The PDK used here is ASAP7 with modified .lib files: the timing, capacitance and power values were changed, while the .lef, .gds and wire RC files are unchanged. All results below are for the modified .lib, and differ from what the original PDK gives.

## src/rtl/estagio_id_ex.sv

```systemverilog
// ID/EX pipeline register with ALU op decode and operand forwarding for the 5-stage MIPS datapath.
// Define FORWARD_EN to enable the EX/MEM and MEM/WB forwarding muxes; otherwise operands come straight from the register.
module estagio_id_ex #(
    parameter int LARGURA   = 32,
    parameter int NREG_BITS = 5
) (
    input  logic                 clock,
    input  logic                 reset,
    input  logic                 stall,
    input  logic                 flush,
    input  logic                 id_valido,
    input  logic [LARGURA-1:0]   id_dado1,
    input  logic [LARGURA-1:0]   id_dado2,
    input  logic [LARGURA-1:0]   id_imediato,
    input  logic [NREG_BITS-1:0] id_rs,
    input  logic [NREG_BITS-1:0] id_rt,
    input  logic [NREG_BITS-1:0] id_rd,
    input  logic                 id_usa_imediato,
    input  logic                 id_reg_dest,
    input  logic                 id_escreve_reg,
    input  logic [1:0]           id_aluop,
    input  logic [5:0]           id_funct,
    input  logic                 exmem_escreve,
    input  logic                 memwb_escreve,
    input  logic [NREG_BITS-1:0] exmem_reg,
    input  logic [NREG_BITS-1:0] memwb_reg,
    input  logic [LARGURA-1:0]   exmem_resultado,
    input  logic [LARGURA-1:0]   memwb_resultado,
    output logic                 ex_valido,
    output logic [LARGURA-1:0]   entrada1,
    output logic [LARGURA-1:0]   entrada2,
    output logic [3:0]           unidadeControle,
    output logic [LARGURA-1:0]   ex_dado_store,
    output logic [NREG_BITS-1:0] ex_reg_destino,
    output logic                 ex_escreve_reg,
    output logic                 ex_funct_ilegal
);

`ifdef FORWARD_EN
    localparam bit FWD_EN = 1'b1;
`else
    localparam bit FWD_EN = 1'b0;
`endif

    // id_valido qualifies the ID inputs and ex_valido qualifies this stage; stall is the only backpressure.
    logic                 valido_q, valido_d;
    logic [LARGURA-1:0]   dado1_q, dado1_d;
    logic [LARGURA-1:0]   dado2_q, dado2_d;
    logic [LARGURA-1:0]   imediato_q, imediato_d;
    logic [NREG_BITS-1:0] rs_q, rs_d;
    logic [NREG_BITS-1:0] rt_q, rt_d;
    logic [NREG_BITS-1:0] destino_q, destino_d;
    logic                 usa_imediato_q, usa_imediato_d;
    logic                 escreve_q, escreve_d;
    logic [3:0]           codigo_q, codigo_d;
    logic                 ilegal_q, ilegal_d;

    logic [3:0]           codigo_dec;
    logic                 ilegal_dec;
    logic [LARGURA-1:0]   op_a, op_b;

    always_comb begin
        codigo_dec = 4'd2;
        ilegal_dec = 1'b0;
        case (id_aluop)
            2'b00: codigo_dec = 4'd2;
            2'b01: codigo_dec = 4'd3;
            2'b11: codigo_dec = 4'd1;
            default: begin
                case (id_funct)
                    6'b100100: codigo_dec = 4'd0;
                    6'b100101: codigo_dec = 4'd1;
                    6'b100000: codigo_dec = 4'd2;
                    6'b100010: codigo_dec = 4'd3;
                    6'b101010: codigo_dec = 4'd4;
                    6'b100111: codigo_dec = 4'd5;
                    default:   ilegal_dec = 1'b1;
                endcase
            end
        endcase
    end

    always_comb begin
        valido_d       = valido_q;
        dado1_d        = dado1_q;
        dado2_d        = dado2_q;
        imediato_d     = imediato_q;
        rs_d           = rs_q;
        rt_d           = rt_q;
        destino_d      = destino_q;
        usa_imediato_d = usa_imediato_q;
        escreve_d      = escreve_q;
        codigo_d       = codigo_q;
        ilegal_d       = ilegal_q;
        if (flush) begin
            valido_d       = 1'b0;
            dado1_d        = '0;
            dado2_d        = '0;
            imediato_d     = '0;
            rs_d           = '0;
            rt_d           = '0;
            destino_d      = '0;
            usa_imediato_d = 1'b0;
            escreve_d      = 1'b0;
            codigo_d       = '0;
            ilegal_d       = 1'b0;
        end else if (!stall) begin
            valido_d       = id_valido;
            dado1_d        = id_dado1;
            dado2_d        = id_dado2;
            imediato_d     = id_imediato;
            rs_d           = id_rs;
            rt_d           = id_rt;
            destino_d      = id_reg_dest ? id_rd : id_rt;
            usa_imediato_d = id_usa_imediato;
            escreve_d      = id_escreve_reg & id_valido;
            codigo_d       = codigo_dec;
            ilegal_d       = ilegal_dec;
        end
    end

    always_ff @(posedge clock) begin
        if (reset) begin
            valido_q       <= 1'b0;
            dado1_q        <= '0;
            dado2_q        <= '0;
            imediato_q     <= '0;
            rs_q           <= '0;
            rt_q           <= '0;
            destino_q      <= '0;
            usa_imediato_q <= 1'b0;
            escreve_q      <= 1'b0;
            codigo_q       <= '0;
            ilegal_q       <= 1'b0;
        end else begin
            valido_q       <= valido_d;
            dado1_q        <= dado1_d;
            dado2_q        <= dado2_d;
            imediato_q     <= imediato_d;
            rs_q           <= rs_d;
            rt_q           <= rt_d;
            destino_q      <= destino_d;
            usa_imediato_q <= usa_imediato_d;
            escreve_q      <= escreve_d;
            codigo_q       <= codigo_d;
            ilegal_q       <= ilegal_d;
        end
    end

    // EX/MEM is younger than MEM/WB, so it wins when both match; r0 is hardwired and never forwarded.
    always_comb begin
        op_a = dado1_q;
        op_b = dado2_q;
        if (FWD_EN && exmem_escreve && exmem_reg != '0 && exmem_reg == rs_q)
            op_a = exmem_resultado;
        else if (FWD_EN && memwb_escreve && memwb_reg != '0 && memwb_reg == rs_q)
            op_a = memwb_resultado;
        if (FWD_EN && exmem_escreve && exmem_reg != '0 && exmem_reg == rt_q)
            op_b = exmem_resultado;
        else if (FWD_EN && memwb_escreve && memwb_reg != '0 && memwb_reg == rt_q)
            op_b = memwb_resultado;
    end

    assign ex_valido       = valido_q;
    assign entrada1        = op_a;
    assign entrada2        = usa_imediato_q ? imediato_q : op_b;
    assign ex_dado_store   = op_b;
    assign unidadeControle = codigo_q;
    assign ex_reg_destino  = destino_q;
    assign ex_escreve_reg  = escreve_q;
    assign ex_funct_ilegal = ilegal_q;

endmodule

```

## config.mk

```make
export PLATFORM = asap7
export DESIGN_NAME = estagio_id_ex
export DESIGN_NICKNAME = d
export VERILOG_FILES = /design/src/rtl/estagio_id_ex.sv
export SDC_FILE = /design/constraint.sdc
export NUM_CORES = 1
export LEC_CHECK = 0
export ABC_AREA = 1
export BUFFER_PORTS_ARGS = -buffer_cell BUFx2_ASAP7_75t_R
export CORE_AREA = 1 1 13.3 13.5
export CORNER = TC
export CTS_BUF_LIST = BUFx8_ASAP7_75t_R
export CTS_CLUSTER_DIAMETER = 25
export DETAILED_ROUTE_END_ITERATION = 16
export DIE_AREA = 0 0 14.3 14.5
export MAX_ROUTING_LAYER = M5
export PLACE_DENSITY = 0.85
export SYNTH_ARGS = -nofsm -noshare
export SYNTH_HDL_FRONTEND = slang
export SYNTH_SLANG_ARGS = --single-unit
export TC_NLDM_LIB_FILES = /design/modified/asap7sc7p5t_AO_RVT_TT_nldm_211120.lib /design/modified/asap7sc7p5t_INVBUF_RVT_TT_nldm_220122.lib /design/modified/asap7sc7p5t_OA_RVT_TT_nldm_211120.lib /design/modified/asap7sc7p5t_SIMPLE_RVT_TT_nldm_211120.lib /design/modified/asap7sc7p5t_SEQ_RVT_TT_nldm_220123.lib
```

## constraint.sdc

```tcl
# times in ps, capacitances in fF
create_clock -name clock -period 290 [get_ports clock]
set_input_delay 43.5 -clock clock [delete_from_list [all_inputs] [get_ports clock]]
set_output_delay 43.5 -clock clock [all_outputs]
set_load 2 [all_outputs]
```

## asap7_excerpts/config.mk

```make
# Excerpt of asap7/config.mk
# The design's config.mk overrides what is set with ?=.
export DONT_USE_CELLS          = *x1p*_ASAP7* *xp*_ASAP7*
export DONT_USE_CELLS          += SDF* ICG*
export MIN_ROUTING_LAYER       ?= M2
export MIN_CLK_ROUTING_LAYER   ?= M4
export MAX_ROUTING_LAYER       ?= M7
```

## asap7_excerpts/tech.lef

```lef
# Excerpt of asap7/lef/asap7_tech_1x_201209.lef
LAYER M1
  TYPE ROUTING ;
  DIRECTION VERTICAL ;
  PITCH 0.036 ;
  WIDTH 0.018 ;
END M1
LAYER M2
  TYPE ROUTING ;
  DIRECTION HORIZONTAL ;
  WIDTH 0.018 ;
  PITCH 0.045 0.036 ;
END M2
LAYER M3
  TYPE ROUTING ;
  DIRECTION VERTICAL ;
  PITCH 0.036 ;
  WIDTH 0.018 ;
END M3
LAYER M4
  TYPE ROUTING ;
  DIRECTION HORIZONTAL ;
  PITCH 0.048 ;
  WIDTH 0.024 ;
END M4
LAYER M5
  TYPE ROUTING ;
  DIRECTION VERTICAL ;
  PITCH 0.048 ;
  WIDTH 0.024 ;
END M5
LAYER M6
  TYPE ROUTING ;
  DIRECTION HORIZONTAL ;
  PITCH 0.064 ;
  WIDTH 0.032 ;
END M6
LAYER M7
  TYPE ROUTING ;
  DIRECTION VERTICAL ;
  PITCH 0.064 ;
  WIDTH 0.032 ;
  TYPE ROUTING ;
  DIRECTION VERTICAL ;
END M7
# Excerpt of asap7/lef/asap7sc7p5t_28_R_1x_220121a.lef
SITE asap7sc7p5t
  CLASS CORE ;
  SIZE 0.054 BY 0.270 ;
END asap7sc7p5t
```

## asap7_excerpts/setRC.tcl

```tcl
# Excerpt of asap7/setRC.tcl
# Resistance in kohm and capacitance in fF, per um of wire. Final timing uses extracted values instead.
set_layer_rc -layer M2 -resistance 4.62311E-02 -capacitance 1.84542E-01
set_layer_rc -layer M3 -resistance 3.63251E-02 -capacitance 1.53955E-01
set_layer_rc -layer M4 -resistance 2.03083E-02 -capacitance 1.89434E-01
set_layer_rc -layer M5 -resistance 1.93005E-02 -capacitance 1.71593E-01
set_layer_rc -layer M6 -resistance 1.18619E-02 -capacitance 1.76146E-01
set_layer_rc -layer M7 -resistance 1.25311E-02 -capacitance 1.47030E-01
set_wire_rc -signal -resistance 3.23151E-02 -capacitance 1.73323E-01
set_wire_rc -clock -resistance 5.13971E-02 -capacitance 1.44549E-01
```

## asap7_excerpts/modified/cells.lib

```liberty
/* modified .lib (not the original values) */
/* An excerpt, not the whole library; the values are the modified ones that the flow read. It holds,
   for a selection of cell families, the type with the most total area after synthesis of run 1. It
   also covers part of the worst setup path after layout of run 1. Some of that path's arcs have
   their delay table, with only the index points near the path's slews and loads. Of an arc's
   conditions, only those that set its delay on the path are kept. The other tables are samples, cut
   to their first index points. All files have the units and conditions of the first. Other cells,
   attributes and tables are omitted. */
/* /design/modified/asap7sc7p5t_AO_RVT_TT_nldm_211120.lib (modified) */
library (asap7sc7p5t_AO_RVT_TT_nldm_211120) {
  delay_model : table_lookup;
  capacitive_load_unit (1,ff);
  leakage_power_unit : "1pW";
  time_unit : "1ps";
  voltage_unit : "1V";
  nom_voltage : 0.7;
  lu_table_template (delay_template_7x7_x1) {
    variable_1 : input_net_transition;
    variable_2 : total_output_net_capacitance;
  }
  cell (AO21x1_ASAP7_75t_R) {
    area : 0.08748;
    leakage_power () {
      value : 66.7332;
    }
    pin (Y) {
      direction : output;
      function : "(A1 * A2) + (B)";
      timing () {
        related_pin : "B";
        timing_sense : positive_unate;
        timing_type : combinational;
        when : "(!A1 * A2)";
        cell_fall (delay_template_7x7_x1) {
          index_1 ("20, 40");
          index_2 ("0.72, 1.44");
          values ( \
            "18.463, 20.7364", \
            "21.7063, 24.0563" \
          );
        }
      }
    }
    pin (A1) {
      direction : input;
      capacitance : 0.656109;
    }
    pin (A2) {
      direction : input;
      capacitance : 0.672624;
    }
    pin (B) {
      direction : input;
      capacitance : 0.67347;
    }
  }
}
/* /design/modified/asap7sc7p5t_INVBUF_RVT_TT_nldm_220122.lib (modified) */
library (asap7sc7p5t_INVBUF_RVT_TT_nldm_211120) {
  lu_table_template (delay_template_7x7_x1) {
    variable_1 : input_net_transition;
    variable_2 : total_output_net_capacitance;
  }
  cell (BUFx2_ASAP7_75t_R) {
    area : 0.0729;
    pin (Y) {
      direction : output;
      function : "A";
      timing () {
        related_pin : "A";
        timing_sense : positive_unate;
        timing_type : combinational;
        cell_fall (delay_template_7x7_x1) {
          index_1 ("5, 10, 20");
          index_2 ("1.44, 2.88");
          values ( \
            "12.0049, 13.9865", \
            "13.1003, 15.0961", \
            "15.4923, 17.4324" \
          );
        }
      }
    }
    pin (A) {
      direction : input;
      capacitance : 0.715934;
    }
  }
  cell (BUFx3_ASAP7_75t_R) {
    area : 0.08748;
    leakage_power () {
      value : 110.503;
    }
    pin (Y) {
      direction : output;
      function : "A";
    }
    pin (A) {
      direction : input;
      capacitance : 0.843651;
    }
  }
  cell (BUFx6f_ASAP7_75t_R) {
    area : 0.1458;
    pin (Y) {
      direction : output;
      function : "A";
      timing () {
        related_pin : "A";
        timing_sense : positive_unate;
        timing_type : combinational;
        cell_rise (delay_template_7x7_x1) {
          index_1 ("20, 40, 80");
          index_2 ("23.04, 46.08, 92.16");
          values ( \
            "22.3032, 32.3412, 52.3664", \
            "25.6473, 35.7068, 55.7724", \
            "30.1962, 40.28, 60.3095" \
          );
        }
      }
    }
    pin (A) {
      direction : input;
      capacitance : 1.61185;
    }
  }
  cell (INVx1_ASAP7_75t_R) {
    area : 0.04374;
    leakage_power () {
      value : 32.7416;
    }
    pin (Y) {
      direction : output;
      function : "!A";
      timing () {
        related_pin : "A";
        timing_sense : negative_unate;
        timing_type : combinational;
        cell_rise (delay_template_7x7_x1) {
          index_1 ("5, 10");
          index_2 ("0.72, 1.44");
          values ( \
            "5.38758, 7.67618", \
            "6.7855, 9.0604" \
          );
        }
      }
    }
    pin (A) {
      direction : input;
      capacitance : 0.750113;
    }
  }
}
/* /design/modified/asap7sc7p5t_OA_RVT_TT_nldm_211120.lib (modified) */
library (asap7sc7p5t_OA_RVT_TT_nldm_211120) {
  lu_table_template (delay_template_7x7_x1) {
    variable_1 : input_net_transition;
    variable_2 : total_output_net_capacitance;
  }
  power_lut_template (power_template_7x7_x1) {
    variable_1 : input_transition_time;
    variable_2 : total_output_net_capacitance;
  }
  cell (OA21x2_ASAP7_75t_R) {
    area : 0.10206;
    leakage_power () {
      value : 94.2457;
    }
    pin (Y) {
      direction : output;
      function : "(A1 * B) + (A2 * B)";
      timing () {
        related_pin : "A1";
        timing_sense : positive_unate;
        timing_type : combinational;
        cell_rise (delay_template_7x7_x1) {
          index_1 ("5, 10");
          index_2 ("1.44, 2.88, 5.76");
          values ( \
            "20.1935, 23.7242, 29.8523", \
            "21.6495, 25.1778, 31.2983" \
          );
        }
      }
      internal_power () {
        related_pin : "B";
        when : "(!A1 * A2)";
        rise_power (power_template_7x7_x1) {
          index_1 ("5, 10, 20");
          index_2 ("1.44, 2.88");
          values ( \
            "0.142455, 0.149339", \
            "0.139418, 0.146094", \
            "0.135986, 0.139076" \
          );
        }
      }
    }
    pin (A1) {
      direction : input;
      capacitance : 0.515856;
    }
    pin (A2) {
      direction : input;
      capacitance : 0.543949;
    }
    pin (B) {
      direction : input;
      capacitance : 0.532568;
    }
  }
}
/* /design/modified/asap7sc7p5t_SIMPLE_RVT_TT_nldm_211120.lib (modified) */
library (asap7sc7p5t_SIMPLE_RVT_TT_nldm_211120) {
  lu_table_template (delay_template_7x7_x1) {
    variable_1 : input_net_transition;
    variable_2 : total_output_net_capacitance;
  }
  power_lut_template (power_template_7x7_x1) {
    variable_1 : input_transition_time;
    variable_2 : total_output_net_capacitance;
  }
  cell (AND2x2_ASAP7_75t_R) {
    area : 0.08748;
    leakage_power () {
      value : 56.9187;
    }
    pin (Y) {
      direction : output;
      function : "(A * B)";
      timing () {
        related_pin : "A";
        timing_sense : positive_unate;
        timing_type : combinational;
        cell_rise (delay_template_7x7_x1) {
          index_1 ("5, 10");
          index_2 ("1.44, 2.88");
          values ( \
            "17.0708, 20.2186", \
            "18.1349, 21.2732" \
          );
        }
      }
    }
    pin (A) {
      direction : input;
      capacitance : 0.657323;
    }
    pin (B) {
      direction : input;
      capacitance : 0.715798;
    }
  }
  cell (NAND2x1_ASAP7_75t_R) {
    area : 0.08748;
    leakage_power () {
      value : 64.7772;
    }
    pin (Y) {
      direction : output;
      function : "(!A) + (!B)";
      timing () {
        related_pin : "A";
        timing_sense : negative_unate;
        timing_type : combinational;
        cell_rise (delay_template_7x7_x1) {
          index_1 ("5, 10");
          index_2 ("0.72, 1.44");
          values ( \
            "7.1602, 9.2055", \
            "8.34382, 10.4563" \
          );
        }
      }
    }
    pin (A) {
      direction : input;
      capacitance : 1.14861;
    }
    pin (B) {
      direction : input;
      capacitance : 1.14878;
    }
  }
  cell (NOR2x1_ASAP7_75t_R) {
    area : 0.08748;
    leakage_power () {
      value : 46.7758;
    }
    pin (Y) {
      direction : output;
      function : "(!A * !B)";
      timing () {
        related_pin : "A";
        timing_sense : negative_unate;
        timing_type : combinational;
        cell_fall (delay_template_7x7_x1) {
          index_1 ("40, 80, 160");
          index_2 ("0.72, 1.44");
          values ( \
            "11.4088, 13.8536", \
            "15.4264, 18.5274", \
            "20.85, 25.1046" \
          );
        }
      }
      internal_power () {
        related_pin : "B";
        rise_power (power_template_7x7_x1) {
          index_1 ("5, 10, 20");
          index_2 ("0.72, 1.44, 2.88");
          values ( \
            "0.278259, 0.283712, 0.287631", \
            "0.269437, 0.277828, 0.280156", \
            "0.26338, 0.267851, 0.272819" \
          );
        }
      }
    }
    pin (A) {
      direction : input;
      capacitance : 1.06144;
    }
    pin (B) {
      direction : input;
      capacitance : 1.07821;
    }
  }
  cell (OR2x2_ASAP7_75t_R) {
    area : 0.08748;
    leakage_power () {
      value : 84.1042;
    }
    pin (Y) {
      direction : output;
      function : "(A) + (B)";
      timing () {
        related_pin : "A";
        timing_sense : positive_unate;
        timing_type : combinational;
        cell_rise (delay_template_7x7_x1) {
          index_1 ("5, 10");
          index_2 ("1.44, 2.88");
          values ( \
            "14.2045, 16.7946", \
            "15.5589, 18.1612" \
          );
        }
      }
    }
    pin (A) {
      direction : input;
      capacitance : 0.613128;
    }
    pin (B) {
      direction : input;
      capacitance : 0.630124;
    }
  }
  cell (TIELOx1_ASAP7_75t_R) {
    area : 0.04374;
    leakage_power () {
      value : 0.844351;
    }
    pin (L) {
      direction : output;
      function : "0";
    }
  }
}
/* /design/modified/asap7sc7p5t_SEQ_RVT_TT_nldm_220123.lib (modified) */
library (asap7sc7p5t_SEQ_RVT_TT_nldm_220123) {
  lu_table_template (delay_template_7x7) {
    variable_1 : input_net_transition;
    variable_2 : total_output_net_capacitance;
  }
  power_lut_template (passive_power_template_7x1) {
    variable_1 : input_transition_time;
  }
  cell (DFFHQNx1_ASAP7_75t_R) {
    area : 0.2916;
    leakage_power () {
      value : 87.3001;
    }
    pin (QN) {
      direction : output;
      function : "IQN";
    }
    pin (CLK) {
      direction : input;
      capacitance : 0.474736;
      internal_power () {
        when : "(!D * !QN)";
        fall_power (passive_power_template_7x1) {
          index_1 ("5, 10");
          values ( \
            "0.734511, 0.730118" \
          );
        }
      }
    }
    pin (D) {
      direction : input;
      capacitance : 0.558822;
    }
    ff (IQN,IQNN) {
      clocked_on : "CLK";
      next_state : "!D";
    }
  }
  cell (DFFHQNx2_ASAP7_75t_R) {
    area : 0.30618;
    pin (QN) {
      direction : output;
      function : "IQN";
      timing () {
        related_pin : "CLK";
        timing_sense : non_unate;
        timing_type : rising_edge;
        cell_rise (delay_template_7x7) {
          index_1 ("5, 10, 20");
          index_2 ("2.88, 5.76");
          values ( \
            "42.4564, 48.7986", \
            "43.7137, 50.0514", \
            "46.0113, 52.3506" \
          );
        }
      }
    }
    pin (CLK) {
      direction : input;
      capacitance : 0.474859;
    }
    pin (D) {
      direction : input;
      capacitance : 0.559029;
    }
    ff (IQN,IQNN) {
      clocked_on : "CLK";
      next_state : "!D";
    }
  }
}
```

The following results are with the modified .lib, not the original.
Use of the excerpt's cells after synthesis of run 1 --
Instances and area:
- DFFHQNx1 | count 108, total area 31.493 µm²
- OA21x2 | count 129, total area 13.166 µm²
- NOR2x1 | count 54, total area 4.724 µm²
- AO21x1 | count 44, total area 3.849 µm²
- INVx1 | count 85, total area 3.718 µm²
- NAND2x1 | count 40, total area 3.499 µm²
- BUFx3 | count 37, total area 3.237 µm²
- BUFx2 | count 34, total area 2.479 µm²
- AND2x2 | count 2, total area 0.175 µm²
- BUFx6f | count 1, total area 0.146 µm²
- OR2x2 | count 1, total area 0.087 µm²
- TIELOx1 | count 1, total area 0.044 µm²
- other types (8) | count 54, total area 6.882 µm²
- all cells | count 590, total area 73.498 µm²

Slew, load and delay along the final worst setup path of run 1 --
Loads are pin plus wire capacitance. Wire resistance can move a delay away from a plain table lookup.
Launch: kind reg-to-output, clock arrival at the launching flip-flop 36.1 ps
Arc by arc:
- DFFHQNx2 | timing arc CLK to QN, transitions rise to rise, wire delay to the input 0.0 ps, input transition 13.4 ps, output load 5.14 fF, arc delay 49.2 ps
- BUFx6f | timing arc A to Y, transitions rise to rise, wire delay to the input 0.5 ps, input transition 28.4 ps, output load 60.02 fF, arc delay 21.6 ps
- NOR2x1 | timing arc A to Y, transitions rise to fall, wire delay to the input 49.3 ps, input transition 158.3 ps, output load 0.82 fF, arc delay 21.3 ps
- AO21x1 | timing arc B to Y, transitions fall to fall, wire delay to the input 0.1 ps, input transition 22.2 ps, output load 0.77 fF, arc delay 18.9 ps
- BUFx2 | timing arc A to Y, transitions fall to fall, wire delay to the input 0.1 ps, input transition 10.2 ps, output load 2.50 fF, arc delay 14.4 ps
At the end point: data arrival time 212.0 ps, data required time 246.5 ps, slack 34.5 ps

The following results are with the modified .lib, not the original.
==> run summary, run 1 <==
R2R Setup Slk -> 192 ps
post-cts sizing count -> 0
total gr overflow -> 0
synthesized area per cell -> 0.1246 µm²
setup repair bufs after CTS -> 0
leakage -> 41.64 nW
NumNets Final -> 964
CP Launch Type -> register
post-synthesis sequential area ratio -> 0.4285
Worst Max-Slew Pin Slew -> 174.2 ps
Logic pwr share -> 0.151
die height -> 14.50 µm
P_sw -> 0.2472 mW
Synth Register Bits -> 108
I/O pins -> 311
# H-tree levels -> 3
Syn Nets -> 793
Crit path required time -> 247 ps
commonest non-fill, non-tap cells in the layout -> BUFx2 (228), OA21x2 (129), DFFHQNx1 (107), INVx1 (85), NOR2x1 (54)
n_diodes -> 0
share of cells above drive strength 1 -> 0.5483
gpl congestion -> 0.6120
Worst VDD drop -> 3.907 mV
Tot GR Track Use -> 0.1172
clk slew on worst S/H paths -> 13 ps
Hold WC Path Type -> in2reg
Avg WL per Cell -> 1.819 µm
cts-stage hold buffer count -> 0
Slew Limit Fails -> 0
Synth Flop Type -> DFFHQNx1
dpl cells -> 842
routed vias -> 5433
DR DRC count -> 0
Via density -> 6.332
Rows -> 46
Starting Density -> 0.4828
crit-path max FO -> 62
PwrDens -> 12200 mW/mm²
most common cell after layout, fill and taps aside -> BUFx2
Unique masters post-synth -> 20
Clock Power Share -> 0.293
worst setup path class -> reg2out
ANT nets after route -> 0
Syn-to-layout area delta -> 21.44%
Clock Tree Buf Depth -> 2
RR Endpoint -> usa_imediato_q$_SDFFE_PP0N_
Tcrit/Tclk final -> 0.8810
Max Freq -> 3.914 GHz
relative slew slack -> 0.4557
Final TNS setup -> 0 ps
fin cells -> 858
Seq pwr share -> 0.556
Max Cap Viol -> 0
Syn Inst Count -> 590
vias in the first global route -> 5058
sw frac -> 0.2269
DP HPWL -> 1160 µm
die area -> 207.4 µm²
CP Capture Type -> output port
internal power -> 0.8420 mW
first-pass GRT wire length -> 2397 µm
die width -> 14.30 µm
drt total wl -> 1561 µm
unrepaired setup endpoints after global routing -> false
Skew-Pair Late Insertion Delay -> 37 ps
Starting DRT DRC Count -> 119
synthesized area -> 73.50 µm²
Critical path origin -> usa_imediato_q$_SDFFE_PP0N_
drt first pass iters -> 3
Critical R2R Launch -> usa_imediato_q$_SDFFE_PP0N_
Worst EP arrival -> 212 ps
Final setup violation count -> 0
crit path to -> entrada2[30]
Worst Hold Launch -> id_aluop[0]
I/O Buffers -> 228
Layout Utilization -> 0.5863
Setup Skew -> 0 ps
outcome -> complete, no violations
core box area -> 152.2 µm²
Post-synth ARST share -> 0
minimum clock period -> 255.5 ps
pin count of the biggest net entering global routing -> 79
CTS Sinks -> 108
clock tree root buffer cell -> BUFx8
Synthesis Warnings -> 1
Min Hold Slack -> 27.36 ps
CTS Buf Count -> 9
reg2reg path depth -> 2
Final Hold Viols -> 0
Tot Pwr -> 1.089 mW
CTS tree -> built
## cell type report
cell class                 count  area [µm²]
fill                         823       62.99
inverter                      87       3.835
timing repair buffer         235       17.41
clock inverter                 5      0.3791
multi-input combinational    319       31.48
tap                           92       2.683
clock buffer                  11       1.925
tie                            1     0.04374
sequential                   108       31.51
## metal layers
metal / up-vias / wire length [µm] / global-route usage
M1: 2206 / - / -
M2: 2737 / 607 / 0.1931
M3: 366 / 639 / 0.1526
M4: 124 / 195 / 0.05263
M5: 0 / 119 / 0.05008
M6: 0 / 0 / -
M7: - / 0 / -
## cells by family after synthesis
| kind of cell | share of synthesized area |
|---|---|
| other | 0.0005951 |
| AOI/OAI and AO/OA | 0.2999 |
| buffers and inverters | 0.1426 |
| and+or+nand+nor | 0.1283 |
| DFF | 0.4285 |
## cell usage after synthesis (2+ instances only)
library cell / instances / area (µm²)
AND2x2: 2 / 0.1750
AO21x1: 44 / 3.849
AOI21x1: 9 / 1.050
BUFx12f: 3 / 0.7873
BUFx2: 34 / 2.479
BUFx3: 37 / 3.237
DFFHQNx1: 108 / 31.49
INVx1: 85 / 3.718
INVx2: 2 / 0.1166
NAND2x1: 40 / 3.499
NOR2x1: 54 / 4.724
NOR3x1: 4 / 0.6415
OA211x2: 33 / 3.849
OA21x2: 129 / 13.17
## worst max-delay path, stage by stage (launching register included)
cell and delay (ps):
DFFHQNx2 49, BUFx6f 22, NOR2x1 21, AO21x1 19
BUFx2 14
## metrics by stage
step | setup WS, ps | cell area, µm²
floorplan | 132.5 | 73.50
global placement | 99.28 | 86.96
detailed placement | 100.3 | 86.96
CTS | 69.03 | 89.26
global route | 35.12 | 89.26
finish | 34.51 | 89.26
## worst min-delay path by stage
| stage | to | slack, ps | cells past startpoint |
|---|---|---|---|
| after detailed placement | ex_reg_destino[1]$_SDFFE_PP0N_ | 47 | 2 |
| after global placement | ex_reg_destino[0]$_SDFFE_PP0N_ | 48 | 2 |
| final | unidadeControle[1]$_SDFFE_PP0N_ | 27 | 4 |
| after floorplan | ex_funct_ilegal$_SDFFE_PP0N_ | 46 | 3 |
| after CTS | unidadeControle[1]$_SDFFE_PP0N_ | 26 | 4 |
| after global routing | unidadeControle[1]$_SDFFE_PP0N_ | 26 | 4 |
## power by group through the flow
stage | Sequential (mW) | Combinational [mW] | Clock (mW)
2_1_floorplan | 0.620 | 0.118 | 0
3_3_place_gp | 0.621 | 0.164 | 0
6_report | 0.606 | 0.165 | 0.319
5_1_grt | 0.606 | 0.173 | 0.337
3_5_place_dp | 0.621 | 0.165 | 0
4_1_cts | 0.606 | 0.166 | 0.324
Power figures use the tool's default switching activity.
==> run 2: changes to the inputs <==
Settings changed: CORE_AREA 1 1 13.3 13.5 to 1 1 13.8 14, DIE_AREA 0 0 14.3 14.5 to 0 0 14.8 15, PLACE_DENSITY 0.85 to 0.8.
The following results are with the modified .lib, not the original.
==> run summary, run 2 (same netlist as run 1, synthesis figures left out) <==
Worst path max stage delay -> 49 ps (about the same)
die area -> 222.0 µm² (+7.1%)
Setup Skew -> 0 ps (unchanged)
post-route setup slack -> 58.80 ps (+24.28 ps)
CTS tree -> built
I/O Buffers -> 228 (unchanged)
M3 routed WL -> 637 µm (-0.31%)
vias in the first global route -> 5171 (+2.2%)
reg2reg path depth -> 2 (unchanged)
Worst VDD drop -> 3.581 mV (-8.3%)
NumNets Final -> 964 (unchanged)
outcome -> complete, no violations
drt first pass iters -> 3 (unchanged)
commonest non-fill, non-tap cells in the layout -> BUFx2 (228), OA21x2 (129), DFFHQNx1 (107), INVx1 (85), NOR2x1 (54)
Final Hold Viols -> 0 (unchanged)
Starting Density -> 0.4545 (-0.02829)
drt total wl -> 1550 µm (-0.70%)
share of cells above drive strength 1 -> 0.5483 (unchanged)
PwrDens -> 12030 mW/mm² (-1.4%)
die width -> 14.80 µm (+3.5%)
P_sw -> 0.2547 mW (+3.0%)
Clock Tree Buf Depth -> 2 (unchanged)
Seq pwr share -> 0.564 (+0.008)
unrepaired setup endpoints after global routing -> false
I/O pins -> 311 (unchanged)
total gr overflow -> 0 (unchanged)
core box area -> 161.7 µm² (+6.2%)
R2R Setup Slk -> 192 ps (about the same)
Final TNS setup -> 0 ps (unchanged)
Max Cap Viol -> 0 (unchanged)
clk slew on worst S/H paths -> 14 ps (about the same)
Tot GR Track Use -> 0.1118 (-0.005464)
Clock Power Share -> 0.282 (-0.011)
crit path to -> entrada2[29]
CTS Buf Count -> 9 (unchanged)
CTS Sinks -> 108 (unchanged)
leakage -> 41.53 nW (-0.27%)
area of the multi-input gates -> 31.48 µm² (unchanged)
DP HPWL -> 1151 µm (-0.81%)
post-cts sizing count -> 0 (unchanged)
DR DRC count -> 0 (unchanged)
clock tree root buffer cell -> BUFx8
WL M4 -> 217 µm (+11%)
slowest cell on the critical path -> DFFHQNx2
ANT nets after route -> 0 (unchanged)
gpl congestion -> 0.6074 (-0.75%)
Slew Limit Fails -> 0 (unchanged)
Max Freq -> 4.325 GHz (+11%)
Layout Utilization -> 0.5513 (-0.03499)
filler instances -> 913 (+11%)
M2 wire length -> 593 µm (-2.3%)
setup repair bufs after CTS -> 0 (unchanged)
first-pass GRT wire length -> 2446 µm (+2.0%)
relative slew slack -> 0.3292 (-0.1266)
crit-path max FO -> 62 (unchanged)
sw frac -> 0.2375 (+0.01053)
fin cells -> 860 (+0.23%)
Logic pwr share -> 0.154 (+0.003)
Tcrit/Tclk final -> 0.7973 (-0.08373)
pin count of the biggest net entering global routing -> 138 (+75%)
worst setup path class -> reg2out
Seq. cell area -> 31.51 µm² (unchanged)
Final setup violation count -> 0 (unchanged)
die height -> 15 µm (+3.4%)
dpl cells -> 844 (+0.24%)
n_diodes -> 0 (unchanged)
Tot Pwr -> 1.072 mW (-1.5%)
worst-path cell chain -> BUFx6f > NOR2x1 > AO21x1 > BUFx2
Syn-to-layout area delta -> 21.30%
Crit path required time -> 247 ps (about the same)
Hold WC Path Type -> in2reg
Worst EP arrival -> 188 ps (-24 ps)
CP Capture Type -> output port
Via density -> 6.177 (-2.5%)
Worst Max-Slew Pin Slew -> 214.7 ps (+40.50 ps)
Critical path origin -> usa_imediato_q$_SDFFE_PP0N_
internal power -> 0.8178 mW (-2.9%)
Setup WS pre-CTS -> 94.50 ps (-5.793 ps)
Starting DRT DRC Count -> 134 (+13%)
most common cell after layout, fill and taps aside -> BUFx2
cts-stage hold buffer count -> 0 (unchanged)
CP Launch Type -> register
minimum clock period -> 231.2 ps (-24.28 ps)
Critical R2R Launch -> usa_imediato_q$_SDFFE_PP0N_
RR Endpoint -> usa_imediato_q$_SDFFE_PP0N_
Avg WL per Cell -> 1.802 µm (-0.94%)
routed vias -> 5312 (-2.2%)
# H-tree levels -> 3 (unchanged)
Rows -> 47 (+2.2%)
Skew-Pair Late Insertion Delay -> 37 ps (about the same)
==> run 2: cell types whose count changed in the layout (fill, tap and decap cells not counted), sizes merged <==
| cell | previous run | this run |
|---|---|---|
| INV | 92 | 94 |
| BUF | 246 | 244 |
==> run 2: worst max-delay path, delay by kind of cell, from the launching register on <==
family                 cells  cell delay (ps)
AOI/OAI and AO/OA          1               18
and+or+nand+nor            1               17
buffers and inverters      2               41
DFF                        1               49
==> run 2: final cells by class <==
type | instances | area share
Clock buffer | 9 | 0.01766
Clock inverter | 7 | 0.006378
Inverter | 87 | 0.04301
Multi-Input combinational cell | 319 | 0.3531
Sequential cell | 108 | 0.3534
Tap cell | 94 | 0.03074
Tie cell | 1 | 0.0004906
Timing Repair Buffer | 235 | 0.1953
==> run 2: how the worst min path moves through the flow <==
stage                                               from                               to  slack, ps  depth (start not counted)
after floorplan             ex_funct_ilegal$_SDFFE_PP0N_     ex_funct_ilegal$_SDFFE_PP0N_         46                          3
after detailed placement  ex_reg_destino[0]$_SDFFE_PP0N_   ex_reg_destino[0]$_SDFFE_PP0N_         48                          2
after global routing                         id_aluop[1]  unidadeControle[1]$_SDFFE_PP0N_         27                          4
final                                        id_aluop[1]  unidadeControle[1]$_SDFFE_PP0N_         27                          4
after global placement    ex_reg_destino[4]$_SDFFE_PP0N_   ex_reg_destino[4]$_SDFFE_PP0N_         48                          2
after CTS                                    id_aluop[0]  unidadeControle[1]$_SDFFE_PP0N_         26                          4
==> run 2: stage by stage <==
| step | area [µm²] | hold WS (ps) |
|---|---|---|
| finish | 89.16 | 27.23 |
| global route | 89.16 | 27.20 |
| CTS | 89.16 | 26.11 |
| detailed placement | 87.01 | 47.84 |
| global placement | 87.01 | 47.59 |
| floorplan | 73.50 | 45.92 |
==> run 2: power groups by stage <==
stage,Sequential (mW),Combinational (mW),Clock (mW)
6_report,0.605,0.165,0.303
5_1_grt,0.605,0.173,0.321
4_1_cts,0.606,0.166,0.308
3_5_place_dp,0.621,0.165,0
3_3_place_gp,0.621,0.165,0
2_1_floorplan,0.620,0.118,0
==> run 2: layer usage <==
layer	vias to the layer above	GRT usage	part of all wire
M1	2206	-	-
M2	2663	0.1869	0.38
M3	321	0.1472	0.41
M4	122	0.05550	0.14
M5	0	0.03815	0.066
M6	0	-	0
M7	-	-	0
==> run 3: changes to the inputs <==
Settings changed: ABC_AREA 1 to 0, CORE_AREA 1 1 13.8 14 to 1 1 14.5 14.7, DIE_AREA 0 0 14.8 15 to 0 0 15.5 15.7, PLACE_DENSITY 0.8 to 0.79.
Clock period 290 ps to 190 ps, I/O delays scaled along.
The following results are with the modified .lib, not the original.
==> run summary, run 3 <==
outcome -> finished with violations
failing checks -> setup timing
Starting DRT DRC Count -> 130 (-3.0%)
P_sw -> 0.3829 mW (+50%)
Rows -> 50 (+6.4%)
CTS Sinks -> 108 (unchanged)
Skew-Pair Late Insertion Delay -> 37 ps (about the same)
Setup WS pre-CTS -> 30.84 ps (-63.65 ps)
Synth Register Bits -> 108 (unchanged)
CP Capture Type -> register
CP Launch Type -> input port
worst hold path depth -> 3 (-1)
Starting Density -> 0.4338 (-0.02066)
worst-path cell chain -> BUFx2 > BUFx10 > OR2x2 > OA211x2
worst setup path class -> in2reg
slowest cell on the critical path -> OR2x2
Worst EP arrival -> 227 ps (+39 ps)
die area -> 243.4 µm² (+9.6%)
Synthesis Warnings -> 1 (unchanged)
commonest non-fill, non-tap cells in the layout -> BUFx2 (225), INVx1 (116), DFFHQNx1 (107), OA211x2 (105), OR2x2 (97)
Max Cap Viol -> 0 (unchanged)
Post-synth ARST share -> 0 (unchanged)
first-pass GRT wire length -> 2499 µm (+2.2%)
Final setup violation count -> 31 (+31)
leakage -> 44.13 nW (+6.2%)
clk slew on worst S/H paths -> 13 ps (about the same)
I/O Buffers -> 228 (unchanged)
Worst VDD drop -> 4.832 mV (+35%)
I/O pins -> 311 (unchanged)
Synth Flop Type -> DFFHQNx1
Clock Tree Buf Depth -> 2 (unchanged)
crit-path max FO -> 91 (+47%)
clock tree root buffer cell -> BUFx8
Logic pwr share -> 0.175 (+0.021)
drt total wl -> 1634 µm (+5.4%)
Via density -> 6.236 (+0.96%)
most frequent cells after synthesis -> BUFx2 (139), INVx1 (115), DFFHQNx1 (108)
most frequent cell after synthesis -> BUFx2
PwrDens -> 18430 mW/mm² (+53%)
# H-tree levels -> 3 (unchanged)
Syn-to-layout area delta -> 16.22%
cts-stage hold buffer count -> 0 (unchanged)
die height -> 15.70 µm (+4.7%)
RR Endpoint -> usa_imediato_q$_SDFFE_PP0N_
share of cells above drive strength 1 -> 0.6431 (+0.09482)
Worst Max-Slew Pin Slew -> 276.6 ps (+61.93 ps)
CTS tree -> built
pin count of the biggest net entering global routing -> 92 (-33%)
CTS Buf Count -> 9 (unchanged)
Syn Nets -> 885 (+12%)
core box area -> 181.5 µm² (+12%)
minimum clock period -> 193.6 ps
Clock Power Share -> 0.278 (-0.004)
WP depth -> 4 (unchanged)
fin cells -> 893 (+3.8%)
reg2reg path depth -> 4 (+2)
total gr overflow -> 0 (unchanged)
Crit path required time -> 223 ps (-24 ps)
Slew Limit Fails -> 0 (unchanged)
R2R Setup Slk -> 69 ps (-124 ps)
most common cell after layout, fill and taps aside -> BUFx2
internal power -> 1.304 mW (+59%)
synthesized area per cell -> 0.1155 µm² (-7.3%)
routed vias -> 5569 (+4.8%)
post-synthesis sequential area ratio -> 0.3999 (-0.02856)
Syn Inst Count -> 682 (+16%)
ranking of synthesized cells by area -> DFFHQNx1 (40%), OA211x2 (16%), BUFx2 (13%)
Unique masters post-synth -> 21 (+5.0%)
vias in the first global route -> 5274 (+2.0%)
die width -> 15.50 µm (+4.7%)
Tot Pwr -> 1.687 mW (+57%)
Tot GR Track Use -> 0.1037 (-0.008053)
Hold WC Path Type -> in2reg
drt first pass iters -> 4 (+1)
Seq pwr share -> 0.547 (-0.017)
ANT nets after route -> 0 (unchanged)
dpl cells -> 874 (+3.6%)
fin area -> 91.52 µm² (+2.6%)
n_diodes -> 0 (unchanged)
cell family with most CP delay -> simple AND/OR/NAND/NOR gates
DP HPWL -> 1202 µm (+4.5%)
gpl congestion -> 0.5918 (-2.6%)
synthesized area -> 78.75 µm² (+7.1%)
Synth area leader -> DFFHQNx1
Critical R2R Launch -> usa_imediato_q$_SDFFE_PP0N_
Max Freq -> 5.166 GHz
Worst path max stage delay -> 41 ps (-8 ps)
post-route setup slack -> -3.585 ps (-62.38 ps)
DR DRC count -> 0 (unchanged)
Final Hold Viols -> 0 (unchanged)
Worst Hold Launch -> id_dado1[11]
NumNets Final -> 991 (+2.8%)
area share of the largest cell type after synthesis -> 0.3999 (-0.02856)
relative slew slack -> 0.1356 (-0.1935)
Buf/Inv on CP -> 2 (unchanged)
Tcrit/Tclk final -> 1.019
Post-DP Area -> 88.43 µm² (+1.6%)
Setup Skew -> 0 ps (unchanged)
unrepaired setup endpoints after global routing -> true
Avg WL per Cell -> 1.830 µm (+1.5%)
sw frac -> 0.2270 (-0.01043)
hold endpoint -> entrada1[11]$_SDFFE_PP0N_
run 3: cell count changes in the layout (fill, tap and decap cells not counted), sizes merged, moves of 9 or more:
| cell | change |
|---|---|
| INV | +28 |
| AND2 | +12 |
| AO21 | -33 |
| NOR2 | -51 |
| OR2 | +96 |
| OA21 | -96 |
| OA211 | +72 |
| AOI21 | -9 |
run 3: layout make-up:
type	count	area [µm²]
Sequential cell	108	31.51
Tie cell	1	0.04374
Fill cell	957	90.00
Clock buffer	10	1.750
Multi-Input combinational cell	311	31.08
Timing Repair Buffer	241	18.69
Inverter	116	5.088
Tap cell	100	2.916
Clock inverter	6	0.4374
run 3: worst max-delay path by stage:
stage / start / to / slack (ps)
CTS: usa_imediato_q$_SDFFE_PP0N_ / entrada2[29] / 0.4
global route: usa_imediato_q$_SDFFE_PP0N_ / entrada2[19] / -4
detailed placement: usa_imediato_q$_SDFFE_PP0N_ / entrada2[19] / 31
global placement: usa_imediato_q$_SDFFE_PP0N_ / entrada2[25] / 31
finish: stall / imediato_q[19]$_SDFFE_PP0N_ / -4
floorplan: usa_imediato_q$_SDFFE_PP0N_ / entrada2[10] / 39
run 3: tightest hold or removal path: stages:
cell and delay (ps):
BUFx2 10, AO21x1 13, AND2x2 15
run 3: cells by family (layout without fill, tap and decap cells):
kind of cell / Yosys count / in the layout / share of synthesized area
other: 1 / 1 / 0.0005555
buffers and inverters: 262 / 373 / 0.2070
flip-flops: 108 / 108 / 0.3999
AO/OA/AOI/OAI: 151 / 151 / 0.2135
AND/OR/NAND/NOR: 160 / 160 / 0.1790
run 3: per-layer routing:
layer,GRT usage,share of wire,routed length [µm],vias up
M5,0.04171,0.080,131,0
M1,-,-,-,2269
M3,0.1337,0.41,662,380
M2,0.1763,0.39,639,2792
M4,0.04489,0.12,201,128
M7,-,0,0,-
M6,-,0,0,0
run 3: stage by stage:
stage	setup TNS, ps	hold WS [ps]	util
4_1_cts	0	19.15	0.5030
5_1_grt	-53.67	18.69	0.5042
6_report	-58.91	20.26	0.5042
3_5_place_dp	0	49.72	0.4871
3_3_place_gp	0	49.27	0.4871
2_1_floorplan	0	44.44	-
run 3: what timing repair did:
| item | CTS | global route |
|---|---|---|
| setup buffers | 2 | 0 |
| resized for setup | 7 | 6 |
| endpoints found under the setup margin | 30 | 29 |
| cloned | 1 | 0 |
| pin swaps | 0 | 1 |
run 3: power groups by stage:
stage	logic (mW)	clock network (mW)	registers [mW]
finish	0.296	0.468	0.922
global route	0.309	0.495	0.923
CTS	0.295	0.479	0.923
detailed placement	0.289	0	0.947
global placement	0.287	0	0.946
floorplan	0.219	0	0.945
